===== src/rtl/vga_pkg.sv =====
// VGA 640x480@60 timing defaults, derived totals/sync windows and coordinate types.
// Pure constants and types; no logic, no latency.
package vga_pkg;
    localparam int XW = 10;
    localparam int YW = 9;
    localparam int HW = 10;
    localparam int VW = 10;

    localparam int DEF_H_ACTIVE = 640;
    localparam int DEF_H_FP     = 16;
    localparam int DEF_H_SYNC   = 96;
    localparam int DEF_H_BP     = 48;
    localparam int DEF_V_ACTIVE = 480;
    localparam int DEF_V_FP     = 10;
    localparam int DEF_V_SYNC   = 2;
    localparam int DEF_V_BP     = 33;

    localparam int H_TOTAL     = DEF_H_ACTIVE + DEF_H_FP + DEF_H_SYNC + DEF_H_BP;
    localparam int V_TOTAL     = DEF_V_ACTIVE + DEF_V_FP + DEF_V_SYNC + DEF_V_BP;
    localparam int HSYNC_START = DEF_H_ACTIVE + DEF_H_FP;
    localparam int HSYNC_END   = HSYNC_START + DEF_H_SYNC;
    localparam int VSYNC_START = DEF_V_ACTIVE + DEF_V_FP;
    localparam int VSYNC_END   = VSYNC_START + DEF_V_SYNC;

    typedef struct packed {
        logic [XW-1:0] x;
        logic [YW-1:0] y;
    } coord_t;
endpackage


===== src/rtl/vga_mod_counter.sv =====
// Modulo-N counter with enable, wrap carry-out and reset value; o_nxt is the value loaded on this edge.
// Zero latency: o_nxt/o_wrap are combinational from the current count and i_en; no backpressure.
module vga_mod_counter #(
    parameter int W       = 10,
    parameter int N       = 800,
    parameter int RST_VAL = 0
) (
    input  logic         clck,
    input  logic         rst_n,
    input  logic         i_en,
    output logic [W-1:0] o_nxt,
    output logic         o_wrap
);
    logic [W-1:0] r_cnt;
    logic         w_last;

    assign w_last = (r_cnt == W'(N - 1));
    assign o_wrap = i_en && w_last;

    always_comb begin
        o_nxt = r_cnt;
        if (i_en)
            o_nxt = w_last ? '0 : r_cnt + 1'b1;
    end

    always_ff @(posedge clck or negedge rst_n) begin
        if (!rst_n)
            r_cnt <= W'(RST_VAL);
        else
            r_cnt <= o_nxt;
    end
endmodule


===== src/rtl/vga_timing.sv =====
// VGA raster generator: syncs, coordinates, active flag, per-frame update; optional frame counter via VGA_FRAME_CNT_EN.
// Outputs registered from next h/v on the tick edge (zero counter-to-output latency); free-running, no backpressure.
module vga_timing
    import vga_pkg::*;
#(
    parameter int CLK_DIV  = 2,
    parameter int H_ACTIVE = DEF_H_ACTIVE,
    parameter int H_FP     = DEF_H_FP,
    parameter int H_SYNC   = DEF_H_SYNC,
    parameter int H_BP     = DEF_H_BP,
    parameter int V_ACTIVE = DEF_V_ACTIVE,
    parameter int V_FP     = DEF_V_FP,
    parameter int V_SYNC   = DEF_V_SYNC,
    parameter int V_BP     = DEF_V_BP
) (
    input  logic          clck,
    input  logic          rst_n,
    output logic          pix_stb,
    output logic [XW-1:0] vgax,
    output logic [YW-1:0] vgay,
    output logic          active,
    output logic          hsync,
    output logic          vsync,
    output logic          update
`ifdef VGA_FRAME_CNT_EN
    ,
    output logic [15:0]   frame
`endif
);
    localparam int HT = H_ACTIVE + H_FP + H_SYNC + H_BP;
    localparam int VT = V_ACTIVE + V_FP + V_SYNC + V_BP;

    localparam logic [HW-1:0] L_HACT  = HW'(H_ACTIVE);
    localparam logic [HW-1:0] L_HS_S  = HW'(H_ACTIVE + H_FP);
    localparam logic [HW-1:0] L_HS_E  = HW'(H_ACTIVE + H_FP + H_SYNC);
    localparam logic [VW-1:0] L_VACT  = VW'(V_ACTIVE);
    localparam logic [VW-1:0] L_VS_S  = VW'(V_ACTIVE + V_FP);
    localparam logic [VW-1:0] L_VS_E  = VW'(V_ACTIVE + V_FP + V_SYNC);

    logic          w_tick;
    logic          w_h_wrap;
    logic          w_v_wrap;
    logic [4:0]    w_div_nxt;
    logic [HW-1:0] w_h_nxt;
    logic [VW-1:0] w_v_nxt;
    logic          w_unused;
    coord_t        w_pos;
    logic          w_act;
    logic          w_hs;
    logic          w_vs;
    logic          w_upd;

    logic          r_pix_stb;
    coord_t        r_pos;
    logic          r_active;
    logic          r_hsync;
    logic          r_vsync;
    logic          r_update;

    vga_mod_counter #(.W(5), .N(CLK_DIV), .RST_VAL(0)) u_div (
        .clck(clck), .rst_n(rst_n), .i_en(1'b1), .o_nxt(w_div_nxt), .o_wrap(w_tick)
    );

    // Reset to the last blanking pixel so the first tick lands on (0,0).
    vga_mod_counter #(.W(HW), .N(HT), .RST_VAL(HT - 1)) u_h (
        .clck(clck), .rst_n(rst_n), .i_en(w_tick), .o_nxt(w_h_nxt), .o_wrap(w_h_wrap)
    );

    vga_mod_counter #(.W(VW), .N(VT), .RST_VAL(VT - 1)) u_v (
        .clck(clck), .rst_n(rst_n), .i_en(w_h_wrap), .o_nxt(w_v_nxt), .o_wrap(w_v_wrap)
    );

    assign w_unused = ^{w_div_nxt, w_v_wrap};

    assign w_act   = (w_h_nxt < L_HACT) && (w_v_nxt < L_VACT);
    assign w_pos.x = (w_h_nxt < L_HACT) ? w_h_nxt : '0;
    assign w_pos.y = (w_v_nxt < L_VACT) ? w_v_nxt[YW-1:0] : '0;
    assign w_hs    = !((w_h_nxt >= L_HS_S) && (w_h_nxt < L_HS_E));
    assign w_vs    = !((w_v_nxt >= L_VS_S) && (w_v_nxt < L_VS_E));
    assign w_upd   = (w_h_nxt == '0) && (w_v_nxt == L_VACT);

    always_ff @(posedge clck or negedge rst_n) begin
        if (!rst_n) begin
            r_pix_stb <= 1'b0;
            r_pos     <= '0;
            r_active  <= 1'b0;
            r_hsync   <= 1'b1;
            r_vsync   <= 1'b1;
            r_update  <= 1'b0;
        end else begin
            r_pix_stb <= w_tick;
            r_pos     <= w_pos;
            r_active  <= w_act;
            r_hsync   <= w_hs;
            r_vsync   <= w_vs;
            r_update  <= w_upd;
        end
    end

    assign pix_stb = r_pix_stb;
    assign vgax    = r_pos.x;
    assign vgay    = r_pos.y;
    assign active  = r_active;
    assign hsync   = r_hsync;
    assign vsync   = r_vsync;
    assign update  = r_update;

`ifdef VGA_FRAME_CNT_EN
    logic [15:0] r_frame;

    always_ff @(posedge clck or negedge rst_n) begin
        if (!rst_n)
            r_frame <= '0;
        else if (w_upd && !r_update)
            r_frame <= r_frame + 1'b1;
    end

    assign frame = r_frame;
`endif
endmodule

===== config.mk =====
export PLATFORM = ihp-sg13g2
export DESIGN_NAME = vga_timing
export DESIGN_NICKNAME = d
export VERILOG_FILES = /design/src/rtl/vga_pkg.sv /design/src/rtl/vga_mod_counter.sv /design/src/rtl/vga_timing.sv
export SDC_FILE = /design/constraint.sdc
export NUM_CORES = 1
export LEC_CHECK = 0
export BUFFER_PORTS_ARGS = -buffer_cell sg13g2_buf_4
export CAP_MARGIN = 20
export CORE_UTILIZATION = 60
export CTS_CLUSTER_DIAMETER = 80
export CTS_CLUSTER_SIZE = 8
export DETAILED_ROUTE_END_ITERATION = 10
export PLACE_DENSITY = 0.93
export SLEW_MARGIN = 40
export SYNTH_ARGS = -nofsm -noshare
export SYNTH_HDL_FRONTEND = slang
export SYNTH_SLANG_ARGS = --single-unit

===== constraint.sdc =====
create_clock -name clck -period 2.9 [get_ports clck]
set_input_delay 0 -clock clck [delete_from_list [all_inputs] [get_ports clck]]
set_output_delay 0 -clock clck [all_outputs]
set_load 0.02 [all_outputs]

# Word-level counts from Yosys, hierarchy flattened
# Index checks and enable logic that the tools add are counted.
# totals
regBits	49
input_bits	2
# op_classes
addsub	3
n_eq_ne	4
muxes	7
n_lt_le_gt_ge	6
reduce_logical	8
# op_table
operator	count
2-to-1 mux 10 bit	5
adder 10 x 1 -> 10 bit (second input constant)	2
equality test 10 bit (second input constant)	2
< comparator 10 bit (second input constant)	2
< comparator 10 x 9 -> 1 bit (second input constant)	2
equality test 10 x 9 -> 1 bit (second input constant)	1
>= comparator 10 bit (second input constant)	1
>= comparator 10 x 9 -> 1 bit (second input constant)	1
zero test 10 bit	1
2-to-1 mux 9 bit	1
adder 5 x 1 -> 5 bit (second input constant)	1
equality test 5 x 1 -> 1 bit (second input constant)	1
logical AND 1 bit	5
2-to-1 mux 5 bit	1
zero test 1 bit	2

# Depth between registers and ports, before layout
# Gate-level depths: netlist of run 1.
# logic_depth
ltp_word	6
mapped_depth	8

# By module
# A second synthesis of run 1 with hierarchy kept.
# hier_totals
cells_unflattened	183
hier_area_um2	3766.7
# by_module_without_submodules
module	area_each_um2	cells_per_inst	seq_area_each_um2	n_inst
vga_timing	1560.4	63	1175.7	1
vga_mod_counter (u_h)	943.5	55	489.9	1
vga_mod_counter (u_v)	870.9	46	489.9	1
vga_mod_counter (u_div)	391.9	19	244.9	1

# Worst setup path before layout of run 1
# No wires, ideal clock.
# synth_timing
path_kind	register to register
startpoint	register u_v.r_cnt[0]
endpoint	register r_pos (netlist bit vgay[3])
setup_time_ns	0.121
arrival_ns	1.206
period_less_slack_ns	1.327
setup_slack_ns	1.573
path_stages_with_launch	8
t_required_ns	2.779
cell_sequence	dfrbpq_1 -> nand3b_1 -> nor3_1 -> and4_1 -> xnor2_1 -> a22oi_1 -> buf_4 -> nor2b_1
# synth_lines
item	line	rtl
start, declared	vga_mod_counter.sv:14	logic [W-1:0] r_cnt;
start signal, assigned	vga_mod_counter.sv:28	r_cnt <= W'(RST_VAL);
start signal, assigned	vga_mod_counter.sv:30	r_cnt <= o_nxt;
end signal, assigned	vga_timing.sv:92	r_pos <= w_pos;
end, declared	vga_timing.sv:54	coord_t r_pos;

==> results.md, run 1 <==
| Quantity | This run |
| --- | --- |
| Outcome | completed |
| Number of I/O port buffers | 25 |
| FILL cells | 287 |
| 1st-iter DRT viols | 223 |
| Post-synthesis cell type count | 32 |
| Fraction of final layout cells sized beyond drive strength 1 | 0.149 |
| Total number of nets in the final design | 258 |
| Num CTS Buffers | 9 |
| Pin count of the biggest net entering global routing | 9 |
| Class of the most critical setup path | reg -> reg |
| Average cell area after synthesis | 19.1 sq um |
| Critical Path Sink Type | register |
| Final core occ | 0.712 |
| Maximum capacitance violations | 0 |
| Number of iterations in the first detailed-routing pass | 4 |
| Number of placement rows | 21 |
| Count of antenna-violating nets left after detailed routing | 0 |
| WL Metal2 | 3.28 mm |
| Global-route wire length before repair | 10.5 mm |
| Slew Limit Fails | 0 |
| Layout Area Growth over Synthesis | 14.1% |
| Nets in the synthesized netlist | 214 |
| Horizontal die dimension | 117 microns |
| Min Clock Period, post-route | 1840 ps |
| Slew of the pin with the lowest slew margin | 339 ps |
| Final hold violations | 0 |
| Post-cts resize count | 0 |
| Most common flop cell mapped by yosys | dfrbpq_1 |
| Total number of vias | 1691 |
| Post-route DRC violation count | 0 |
| Worst min-delay path class | reg -> reg |
| Clk Latency, worst-skew pair | 230 ps |
| All-layer global routing usage | 0.0692 |
| Final antenna diode count | 0 |
| Metal4 wirelength from detailed routing | 448 microns |
| HPWL after detailed placement | 4.85 mm |
| Leakage power | 0.146 uW |
| Number of levels the H-tree was split into | 3 |
| Worst relative slew slack | 0.865 |
| CTS hold repair buffers | 1 |
| Master cell of the clock root buffer | buf_4 |
| IO Count | 26 |
| Number of buffers added for setup after CTS | 0 |
| Clock Skews | 4.95 ps |
| Via density | 6.48 |
| Total wire length after detailed routing | 6.28 mm |
| Weighted congestion reported at the end of routability-driven placement | 0.483 |
| Detailed-routed wire length on Metal3 | 2.54 mm |
| Clk sinks | 49 |
| Data arrival, critical path | 1940 ps |
| Core Box Area | 6480 sq um |
| Grt ovf | 0 |
| Gate count of the mapped netlist | 212 |
| Maximum clock insertion buffer count | 2 |
| Initial antenna violation count | 0 |
| Fraction of the yosys area taken by sequential cells | 0.594 |
| PD cells | 253 nW/um^2 |
| Area of the die | 13700 sq um |
| Yosys warnings | 1 |
| Yosys reg bits | 49 |
| Startpoint types | register |
| Mean routed wirelength per cell | 24.1 microns |
| Synthesized cell area | 4040 sq um |
| Peak supply drop | 3.45 mV |
| Leading cell type in the layout, fill and taps excluded | dfrbpq_1 |
| Die height | 117 microns |
| Starting density of the core | 0.624 |
| Setup TNS after final layout | 0 ps |
| Post-route clock period utilization | 0.633 |
| Required time at the endpoint of the critical path | 3000 ps |
| Vias in the first global route | 1708 |
| TritonCTS clock tree | built |
| Final number of setup-violating endpoints | 0 |
| RSZ-0062 raised after global routing | no |
| Clock transition at path regs | 50 ps |
| Max FO, Critical Path | 8 |
| Highest achievable clock rate | 545 MHz |
| Highest-count cells in the layout ignoring fill and taps | dfrbpq_1 (49), buf_4 (34), inv_1 (20), nand2_1 (16), and2_1 (16) |
| Number of max-fanout violations in the final report | 0 |
| Tapcells inserted | 0 |
## state kept, by name, indices dropped and copies added, names as in the netlist
register     count
hsync            1
u_h.r_cnt       10
pix_stb          1
vgay             9
vgax            10
u_v.r_cnt       10
vsync            1
active           1
update           1
u_div.r_cnt      5
## area by class of cell
cell class	instances	area (sq um)	area share
multi-input cells	145	1510	0.327
clock buffers	9	131	0.0283
repair buffers	38	466	0.101
flip-flops and latches	49	2400	0.520
clock inverters	7	38.1	0.00826
inverters	13	70.8	0.0153
## metal layers
| metal | up-vias | global-route usage | part of all wire |
|---|---|---|---|
| Metal2 | 753 | 0.187 | 0.52 |
| Metal1 | 857 | - | - |
| Metal4 | 2 | 0.00626 | 0.071 |
| Metal3 | 79 | 0.0966 | 0.40 |
| Metal5 | - | 0 | 0.0019 |
## cells by family after synthesis
logic type	after synthesis	synth area share
buffers and inverters	18	0.0332
multiplexers	2	0.00898
XOR/XNOR	17	0.0611
flip-flops	49	0.594
AO/OA/AOI/OAI	21	0.0507
AND/OR/NAND/NOR	105	0.252
## per-stage QoR
step	cell area (sq um)	std cells	setup slack [ps]	hold WS [ps]	power, uW
after floorplan	4040	212	1570	97.0	902
after global placement	4430	244	1150	200	912
after detailed placement	4430	244	1110	200	912
after CTS	4610	261	1080	325	1170
after global routing	4610	261	911	326	1200
final	4610	261	1060	324	1160
## path summary, 6_finish.rpt
kind	from	to	slack (ps)	cells after the start
min in group asynchronous	rst_n	u_h.r_cnt[9]	340	2
max in group asynchronous	rst_n	u_div.r_cnt[1]	1810	5
setup reg to reg	u_v.r_cnt[0]	vgay[3]	1060	7
hold / removal	u_div.r_cnt[3]	u_div.r_cnt[3]	320	1
setup / recovery	u_v.r_cnt[0]	vgay[3]	1060	7
hold reg to reg	u_div.r_cnt[3]	u_div.r_cnt[3]	320	1
## power by group
group          switching (uW)  internal [uW]
clock network             141            121
logic                    8.78           2.79
registers                   0            890
total                     150           1010
## critical path, stage by stage, from the launching register on
cell	delay, ps
dfrbpq_1	260
nand3b_1	250
nor3_1	280
and4_1	230
xnor2_1	100
a22oi_1	240
buf_1	200
nor2b_1	140
## cell usage after synthesis (all sizes together) (6+ instances only)
cell	count	area share
nor2b	9	0.020
and2	16	0.036
nor2	11	0.021
nand3	9	0.020
o21ai	11	0.025
a22oi	6	0.016
nand2	16	0.029
inv	13	0.018
dfrbpq	49	0.59
nor4	7	0.024
xnor2	14	0.050
nor3	11	0.026
No activity file was read; power rests on OpenSTA's default activity.
==> run 2, diff against run 1 <==
Settings changed: ABC_AREA set to 1, CORE_UTILIZATION 60 to 51, PLACE_DENSITY 0.93 to 0.86.
Clock period 2.9 ns to 1.6 ns, I/O delays scaled along.
==> results.md, run 2 <==
| Quantity | This run | Change |
| --- | --- | --- |
| Grt ovf | 0 | unchanged |
| Violations in the final reports | setup timing |  |
| Worst min-delay path class | reg -> reg |  |
| Die height | 121 microns | +3.6% |
| Critical Path Sink Type | register |  |
| Source of the worst register-to-register timing path | u_div.r_cnt[2] |  |
| Proportion of power drawn by the clock network | 0.228 | +0.002 |
| 1st-iter DRT viols | 108 | -52% |
| Min Clock Period, post-route | 1640 ps | -195 ps |
| Clk sinks | 49 | unchanged |
| Post-route DRC violation count | 0 | unchanged |
| Tapcells inserted | 0 | unchanged |
| Clk Latency, worst-skew pair | 230 ps | about the same |
| Maximum capacitance violations | 0 | unchanged |
| Startpoint types | register |  |
| All-layer global routing usage | 0.0609 | -0.00824 |
| RSZ-0062 raised after global routing | yes |  |
| Number of levels the H-tree was split into | 3 | unchanged |
| Combinational group share of total power | 0.010 | about the same |
| Area of the die | 14700 sq um | +7.3% |
| TritonCTS clock tree | built |  |
| Highest achievable clock rate | 609 MHz | +12% |
| PD cells | 443 nW/um^2 | +75% |
| Largest cells by area after synthesis | dfrbpq_1 (63%), nand2_1 (6.9%), inv_1 (5.7%) |  |
| Total number of nets in the final design | 294 | +14% |
| Maximum clock insertion buffer count | 2 | unchanged |
| Number of iterations in the first detailed-routing pass | 4 | unchanged |
| Yosys reg bits | 49 | unchanged |
| Switching power | 278 uW | +86% |
| Final number of setup-violating endpoints | 12 | +12 |
| Number of max-fanout violations in the final report | 0 | unchanged |
| Fraction of final layout cells sized beyond drive strength 1 | 0.259 | +0.110 |
| WL Metal2 | 3.38 mm | +3.1% |
| Count of antenna-violating nets left after detailed routing | 0 | unchanged |
| Gate count of the mapped netlist | 216 | +1.9% |
| Outcome | complete, but fails checks |  |
| Area of all placed cells without fillers | 4780 sq um | +3.7% |
| Origin of the worst setup path | u_div.r_cnt[2] |  |
| Synthesized cell area | 3800 sq um | -6.1% |
| Vias in the first global route | 1679 | -1.7% |
| Fraction of the yosys area taken by sequential cells | 0.632 | +0.0383 |
| Max FO, Critical Path | 5 | -3 |
| Global routing Metal2 resource utilization | 0.167 | -0.0193 |
| Final hold violations | 0 | unchanged |
| Slew Limit Fails | 0 | unchanged |
| Post-route worst setup slack | -40.8 ps | -1110 ps |
| Core Box Area | 7150 sq um | +10% |
| Internal Power | 1840 uW | +81% |
| Weighted congestion reported at the end of routability-driven placement | 0.455 | -5.8% |
| Switching fraction of total power | 0.131 | +0.00263 |
| Most heavily used metal layer in global routing | Metal2 |  |
| Starting density of the core | 0.531 | -0.0926 |
| Count of cells along the worst register-to-register path | 13 | +6 |
| Most common flop cell mapped by yosys | dfrbpq_1 |  |
| Number of I/O port buffers | 25 | unchanged |
| Master cell of the clock root buffer | buf_4 |  |
| Layout Area Growth over Synthesis | 26.0% |  |
| Class of the most critical setup path | reg -> reg |  |
| Destination of the critical timing path | vgay[5] |  |
| Global-route wire length before repair | 9.83 mm | -6.1% |
| Horizontal die dimension | 121 microns | +3.6% |
| Peak supply drop | 3.43 mV | -0.67% |
| Slew of the pin with the lowest slew margin | 227 ps | -112 ps |
| IO Count | 26 | unchanged |
| Num CTS Buffers | 9 | unchanged |
| Commonest cells in the netlist | dfrbpq_1 (49), inv_1 (40), nand2_1 (36) |  |
| Global Route Metal4 Usage | 0 | -0.00626 |
| Yosys warnings | 1 | unchanged |
| Global-route Metal3 utilization | 0.0861 | -0.0105 |
| Highest-count cells in the layout ignoring fill and taps | inv_1 (46), dfrbpq_1 (46), buf_4 (36), nand2_1 (30), buf_1 (29) |  |
| Average cell area after synthesis | 17.6 sq um | -7.8% |
| Nets in the synthesized netlist | 218 | +1.9% |
| Total wire length after detailed routing | 6.03 mm | -4.0% |
| Cell type with the highest aggregate area in the netlist | dfrbpq_1 |  |
| Clock Skews | 5.21 ps | +0.255 ps |
| Detailed-routed wire length on Metal3 | 2.45 mm | -3.8% |
| Number of cells in the finished layout apart from fillers | 297 | +14% |
| Pin count of the biggest net entering global routing | 9 | unchanged |
| Crit Reg-Reg Endpoint | vgay[5] |  |
| Tot Pwr | 2120 uW | +82% |
| Mean routed wirelength per cell | 20.3 microns | -16% |
| Metal4 wirelength from detailed routing | 206 microns | -54% |
| Final antenna diode count | 0 | unchanged |
| Required time at the endpoint of the critical path | 1700 ps | -1300 ps |
| Number of placement rows | 22 | +4.8% |
| Worst relative slew slack | 0.910 | +0.0447 |
| Via density | 5.51 | -15% |
| Data arrival, critical path | 1740 ps | -200 ps |
| Share of the synthesized area in the top cell type | 0.632 | +0.0383 |
| Most used standard cell by instance count after synthesis | dfrbpq_1 |  |
| Setup slack of the worst register-to-register path | -40 ps | -1110 ps |
| Part of the total power dissipated in sequential elements | 0.762 | -0.002 |
| Post-Place Cells | 258 | +5.7% |
| Total number of vias | 1637 | -3.2% |
| Post-route clock period utilization | 1.03 | +0.393 |
| Clock transition at path regs | 50 ps | about the same |
| HPWL after detailed placement | 4.27 mm | -12% |
| Placement Cell Area | 4290 sq um | -3.1% |
| Post-synthesis cell type count | 24 | -25% |
| Leakage power | 0.182 uW | +24% |
| Initial antenna violation count | 0 | unchanged |
run 2: cell count changes after synthesis, moves of 6 or more:
cell     previous run  this run
nor2_1             10        25
nand2_1            16        36
a22oi_1             6         0
inv_1              13        40
nor2b_1             9         1
o21ai_1            11         2
and2_1             16         0
run 2: area by class of cell:
cell class	count	area, sq um
Inverter	41	227
Multi-Input combinational cell	124	1230
Sequential cell	49	2410
Timing Repair Buffer	67	753
Fill cell	317	2360
Clock inverter	7	38.1
Clock buffer	9	131
run 2: cell families (layout without fill, tap and decap cells):
kind of cell	count (synthesis)	in the layout	share of synthesized area
simple gates	109	109	0.250
buf+inv	43	124	0.0679
flops	49	49	0.632
xor+xnor	10	10	0.0382
compound gates	5	5	0.0120
run 2: through the flow:
stage	setup TNS, ps	setup slack (ps)	hold WS (ps)	utilization
floorplan	-1250	-118	97.0	-
global placement	0	0.502	187	0.601
detailed placement	-606	-52.9	187	0.601
CTS	-89.1	-18.3	292	0.657
global route	-3080	-171	309	0.669
finish	-284	-40.8	289	0.669
run 2: worst min path at each step:
stage	end	depth (start not counted)	startpoint
after floorplan	active	0	rst_n
after global placement	vgax[9]	1	rst_n
after detailed placement	vgax[9]	1	rst_n
after CTS	u_div.r_cnt[0]	1	u_div.r_cnt[0]
after global routing	vgax[9]	2	rst_n
final	u_div.r_cnt[0]	1	u_div.r_cnt[0]
run 2: timing repair:
item | 4_1_cts | 5_1_grt
resized for setup | 18 | 10
hold endpoints to repair | 1 | 0
pin swaps | 5 | 6
setup buffers | 16 | 7
endpoints found under the setup margin | 17 | 23
hold buffers | 1 | 0
run 2: worst max-delay path, stage by stage, from the launching register on:
cell      delay, ps
dfrbpq_2        200
nor2_2           60
nand2_2          60
nor3_2           80
nand4_1         100
buf_2           120
nor3_2          100
nand4_1         170
nor3_2          170
nand3_1         120
nand2_1          80
nor2b_2          70
buf_8            90
nor3_2           80
run 2: metal layers:
metal | share of wire | vias up
Metal3 | 0.41 | 49
Metal2 | 0.56 | 715
Metal1 | - | 873
Metal4 | 0.034 | 0
Metal5 | 0 | -
run 2: power by group through the flow:
stage | combinational [uW] | clock, uW | sequential [uW]
2_1_floorplan | 0.0175 | 0 | 1640
3_3_place_gp | 19.4 | 0 | 1630
3_5_place_dp | 20.0 | 0 | 1630
4_1_cts | 21.5 | 488 | 1610
5_1_grt | 23.4 | 537 | 1610
6_report | 20.8 | 483 | 1610
==> run 3, diff against run 2 <==
Settings changed: CORE_ASPECT_RATIO set to 0.5, CORE_UTILIZATION 51 to 52, PLACE_DENSITY 0.86 to 0.87, SYNTH_HIERARCHICAL set to 1.
==> results.md, run 3 <==
| Quantity | This run | Change |
| --- | --- | --- |
| Maximum capacitance violations | 0 | unchanged |
| Crit-path slowest cell | dfrbpq_2 |  |
| Layout Area Growth over Synthesis | 42.9% |  |
| Outcome | complete, but fails checks |  |
| Final core occ | 0.767 | +0.0972 |
| FILL cells | 244 | -23% |
| Weighted congestion reported at the end of routability-driven placement | 0.454 | -0.15% |
| Count of antenna-violating nets left after detailed routing | 0 | unchanged |
| Yosys reg bits | 49 | unchanged |
| Proportion of power drawn by the clock network | 0.162 | -0.066 |
| Pin count of the biggest net entering global routing | 9 | unchanged |
| Required time at the endpoint of the critical path | 1680 ps | -20 ps |
| Clock transition at path regs | 50 ps | about the same |
| Highest achievable clock rate | 421 MHz | -31% |
| Number of max-fanout violations in the final report | 0 | unchanged |
| Fraction of the yosys area taken by sequential cells | 0.600 | -0.0327 |
| Post-Place Cells | 336 | +30% |
| Horizontal die dimension | 159 microns | +31% |
| Maximum clock insertion buffer count | 2 | unchanged |
| Min Clock Period, post-route | 2370 ps | +733 ps |
| Critical Path Sink Type | register |  |
| Synthesized cell area | 4000 sq um | +5.4% |
| Max FO, Critical Path | 7 | +2 |
| Area of the die | 15400 sq um | +5.0% |
| Commonest cells in the netlist | dfrbpq_1 (49), inv_1 (43), nor2_1 (28) |  |
| All-layer global routing usage | 0.0806 | +0.0196 |
| Data arrival, critical path | 2460 ps | +720 ps |
| Yosys warnings | 6 | +5 |
| Global-route Metal3 utilization | 0.0946 | +0.00847 |
| Core Box Area | 7460 sq um | +4.4% |
| Fraction of final layout cells sized beyond drive strength 1 | 0.257 | -0.00183 |
| Peak supply drop | 9.34 mV | +170% |
| Clk Latency, worst-skew pair | 230 ps | about the same |
| Tapcells inserted | 0 | unchanged |
| Gate count of the mapped netlist | 237 | +9.7% |
| Number of cells in the finished layout apart from fillers | 404 | +36% |
| Num CTS Buffers | 9 | unchanged |
| Post-route worst setup slack | -774 ps | -733 ps |
| Switching fraction of total power | 0.236 | +0.104 |
| Number of levels the H-tree was split into | 3 | unchanged |
| HPWL after detailed placement | 5.83 mm | +37% |
| Placement Cell Area | 4940 sq um | +15% |
| Share of the synthesized area in the top cell type | 0.600 | -0.0327 |
| Tot Pwr | 3100 uW | +46% |
| Vias in the first global route | 2078 | +24% |
| TritonCTS clock tree | built |  |
| Sequential cell area | 2400 sq um | about the same |
| Leakage power | 0.163 uW | -11% |
| Violations in the final reports | setup timing |  |
| Setup slack of the worst register-to-register path | -770 ps | -730 ps |
| Starting density of the core | 0.536 | +0.00524 |
| 1st-iter DRT viols | 449 | +320% |
| Cell type with the highest aggregate area in the netlist | dfrbpq_1 |  |
| Average cell area after synthesis | 16.9 sq um | -3.9% |
| Worst min-delay path class | in -> async |  |
| Clk sinks | 49 | unchanged |
| PD cells | 542 nW/um^2 | +22% |
| Final antenna diode count | 0 | unchanged |
| Total number of nets in the final design | 401 | +36% |
| Worst setup slack after placement | -565 ps | -512 ps |
| IO Count | 26 | unchanged |
| RSZ-0062 raised after global routing | yes |  |
| Initial antenna violation count | 0 | unchanged |
| Largest cells by area after synthesis | dfrbpq_1 (60%), inv_1 (5.8%), nor2_1 (5.1%) |  |
| Post-route DRC violation count | 0 | unchanged |
| Post-synthesis cell type count | 25 | +4.2% |
| Highest-count cells in the layout ignoring fill and taps | buf_1 (105), inv_1 (47), dfrbpq_1 (47), buf_4 (34), nor2_1 (20) |  |
| Slew of the pin with the lowest slew margin | 247 ps | +20.6 ps |
| Final hold violations | 0 | unchanged |
| Switching power | 732 uW | +160% |
| Internal Power | 2370 uW | +29% |
| Class of the most critical setup path | reg -> reg |  |
| Startpoint types | register |  |
| Global Route Metal4 Usage | 0.0110 | +0.0110 |
| Multi-input logic area | 1480 sq um | +20% |
| Mean routed wirelength per cell | 27.1 microns | +33% |
| Most used standard cell by instance count after synthesis | dfrbpq_1 |  |
| Global-route wire length before repair | 14.1 mm | +43% |
| Total number of vias | 2534 | +55% |
| Critical Path Most Common Cell | nor2b_2 |  |
| Part of the total power dissipated in sequential elements | 0.607 | -0.155 |
| Global routing Metal2 resource utilization | 0.240 | +0.0728 |
| Via density | 6.27 | +14% |
| Leading cell type in the layout, fill and taps excluded | buf_1 |  |
| Most heavily used metal layer in global routing | Metal2 |  |
| Most common flop cell mapped by yosys | dfrbpq_1 |  |
| Grt ovf | 0 | unchanged |
| Final number of setup-violating endpoints | 38 | +26 |
| Number of placement rows | 16 | -27% |
| Master cell of the clock root buffer | buf_4 |  |
| Post-route clock period utilization | 1.48 | +0.458 |
| Slew Limit Fails | 0 | unchanged |
| Combinational group share of total power | 0.231 | +0.221 |
| Critical-path cell list | nor3_2 > nor2b_2 > buf_1 > inv_2 > nor3_2 > nand3_1 > nor2b_2 > nand2_2 > inv_4 > nor2b_2 > nand4_1 > nor3_2 > nand2_1 > nand2_2 > nor2b_2 > nand2b_2 > nor2_2 > buf_8 > nor3_1 |  |
| Clock Skews | 7.88 ps | +2.67 ps |
| Number of iterations in the first detailed-routing pass | 4 | unchanged |
| Peak per-stage delay on the critical path | 200 ps | about the same |
| Worst relative slew slack | 0.901 | -0.00821 |
| Die height | 97.0 microns | -20% |
| Area of all placed cells without fillers | 5720 sq um | +20% |
| Total wire length after detailed routing | 11.0 mm | +82% |
| Number of I/O port buffers | 25 | unchanged |
==> run 3: cell types whose count changed after synthesis, sizes merged, moves of 4 or more <==
| cell | before | now |
|---|---|---|
| inv | 41 | 45 |
| nand2 | 37 | 25 |
| nand3 | 11 | 17 |
| nor2 | 26 | 31 |
| nor2b | 2 | 17 |
==> run 3: layer usage <==
| layer | vias to the layer above | share of wire | wire, microns |
|---|---|---|---|
| Metal1 | 1114 | - | - |
| Metal2 | 1185 | 0.49 | 5340 |
| Metal3 | 233 | 0.34 | 3740 |
| Metal4 | 2 | 0.17 | 1860 |
| Metal5 | - | 0.00037 | 4 |
==> run 3: cell families (layout without fill, tap and decap cells) <==
group                     count (synthesis)  in the layout  synth area share
xor gates and xnor gates                 11             11            0.0399
buffers and inverters                    46            211            0.0680
other                                     1              3           0.00181
and+or+nand+nor                         125            125             0.278
AOI/OAI and AO/OA                         5              5            0.0122
DFF                                      49             49             0.600
==> run 3: critical path, delay by kind of cell, from the launching register on <==
kind | cells | cell delay, ps
simple gates | 15 | 1740
flops | 1 | 200
buf+inv | 4 | 270
==> run 3: what timing repair did <==
action	4_1_cts	5_1_grt
pin swaps	19	18
gates resized for setup	22	29
gates cloned	0	0
setup buffers	25	43
setup endpoints to repair	33	40
hold endpoints to repair	4	0
hold buffers	1	0
==> run 3: area by class of cell <==
type                    instances  share of cell area
inverters                      45              0.0457
flip-flops and latches         49               0.420
clock buffers                   9              0.0228
multi-input cells             141               0.258
clock inverters                 7             0.00666
tie cells                       3             0.00381
repair buffers                150               0.242
==> run 3: final timing paths <==
check                                     from             end  cells after the start
worst max-delay path            u_div/r_cnt[3]         vgay[4]                     19
worst min-delay path                     rst_n         vgax[5]                      2
worst max register to register  u_div/r_cnt[3]         vgay[4]                     19
worst min register to register  u_div/r_cnt[0]  u_div/r_cnt[0]                      2
max in group asynchronous                rst_n         vgay[2]                      4
min in group clck               u_div/r_cnt[0]  u_div/r_cnt[0]                      2
==> run 3: per-stage QoR <==
stage	setup TNS [ps]	hold slack, ps
after floorplan	-7710	97.0
after global placement	-4020	201
after detailed placement	-8740	205
after CTS	-6730	333
after global routing	-22990	325
final	-18240	337
==> run 3: power groups by stage <==
stage | combinational, uW | sequential [uW] | clock, uW
2_1_floorplan | 250 | 1920 | 0
3_3_place_gp | 466 | 1890 | 0
3_5_place_dp | 505 | 1900 | 0
4_1_cts | 552 | 1870 | 493
5_1_grt | 766 | 1890 | 556
6_report | 717 | 1880 | 501
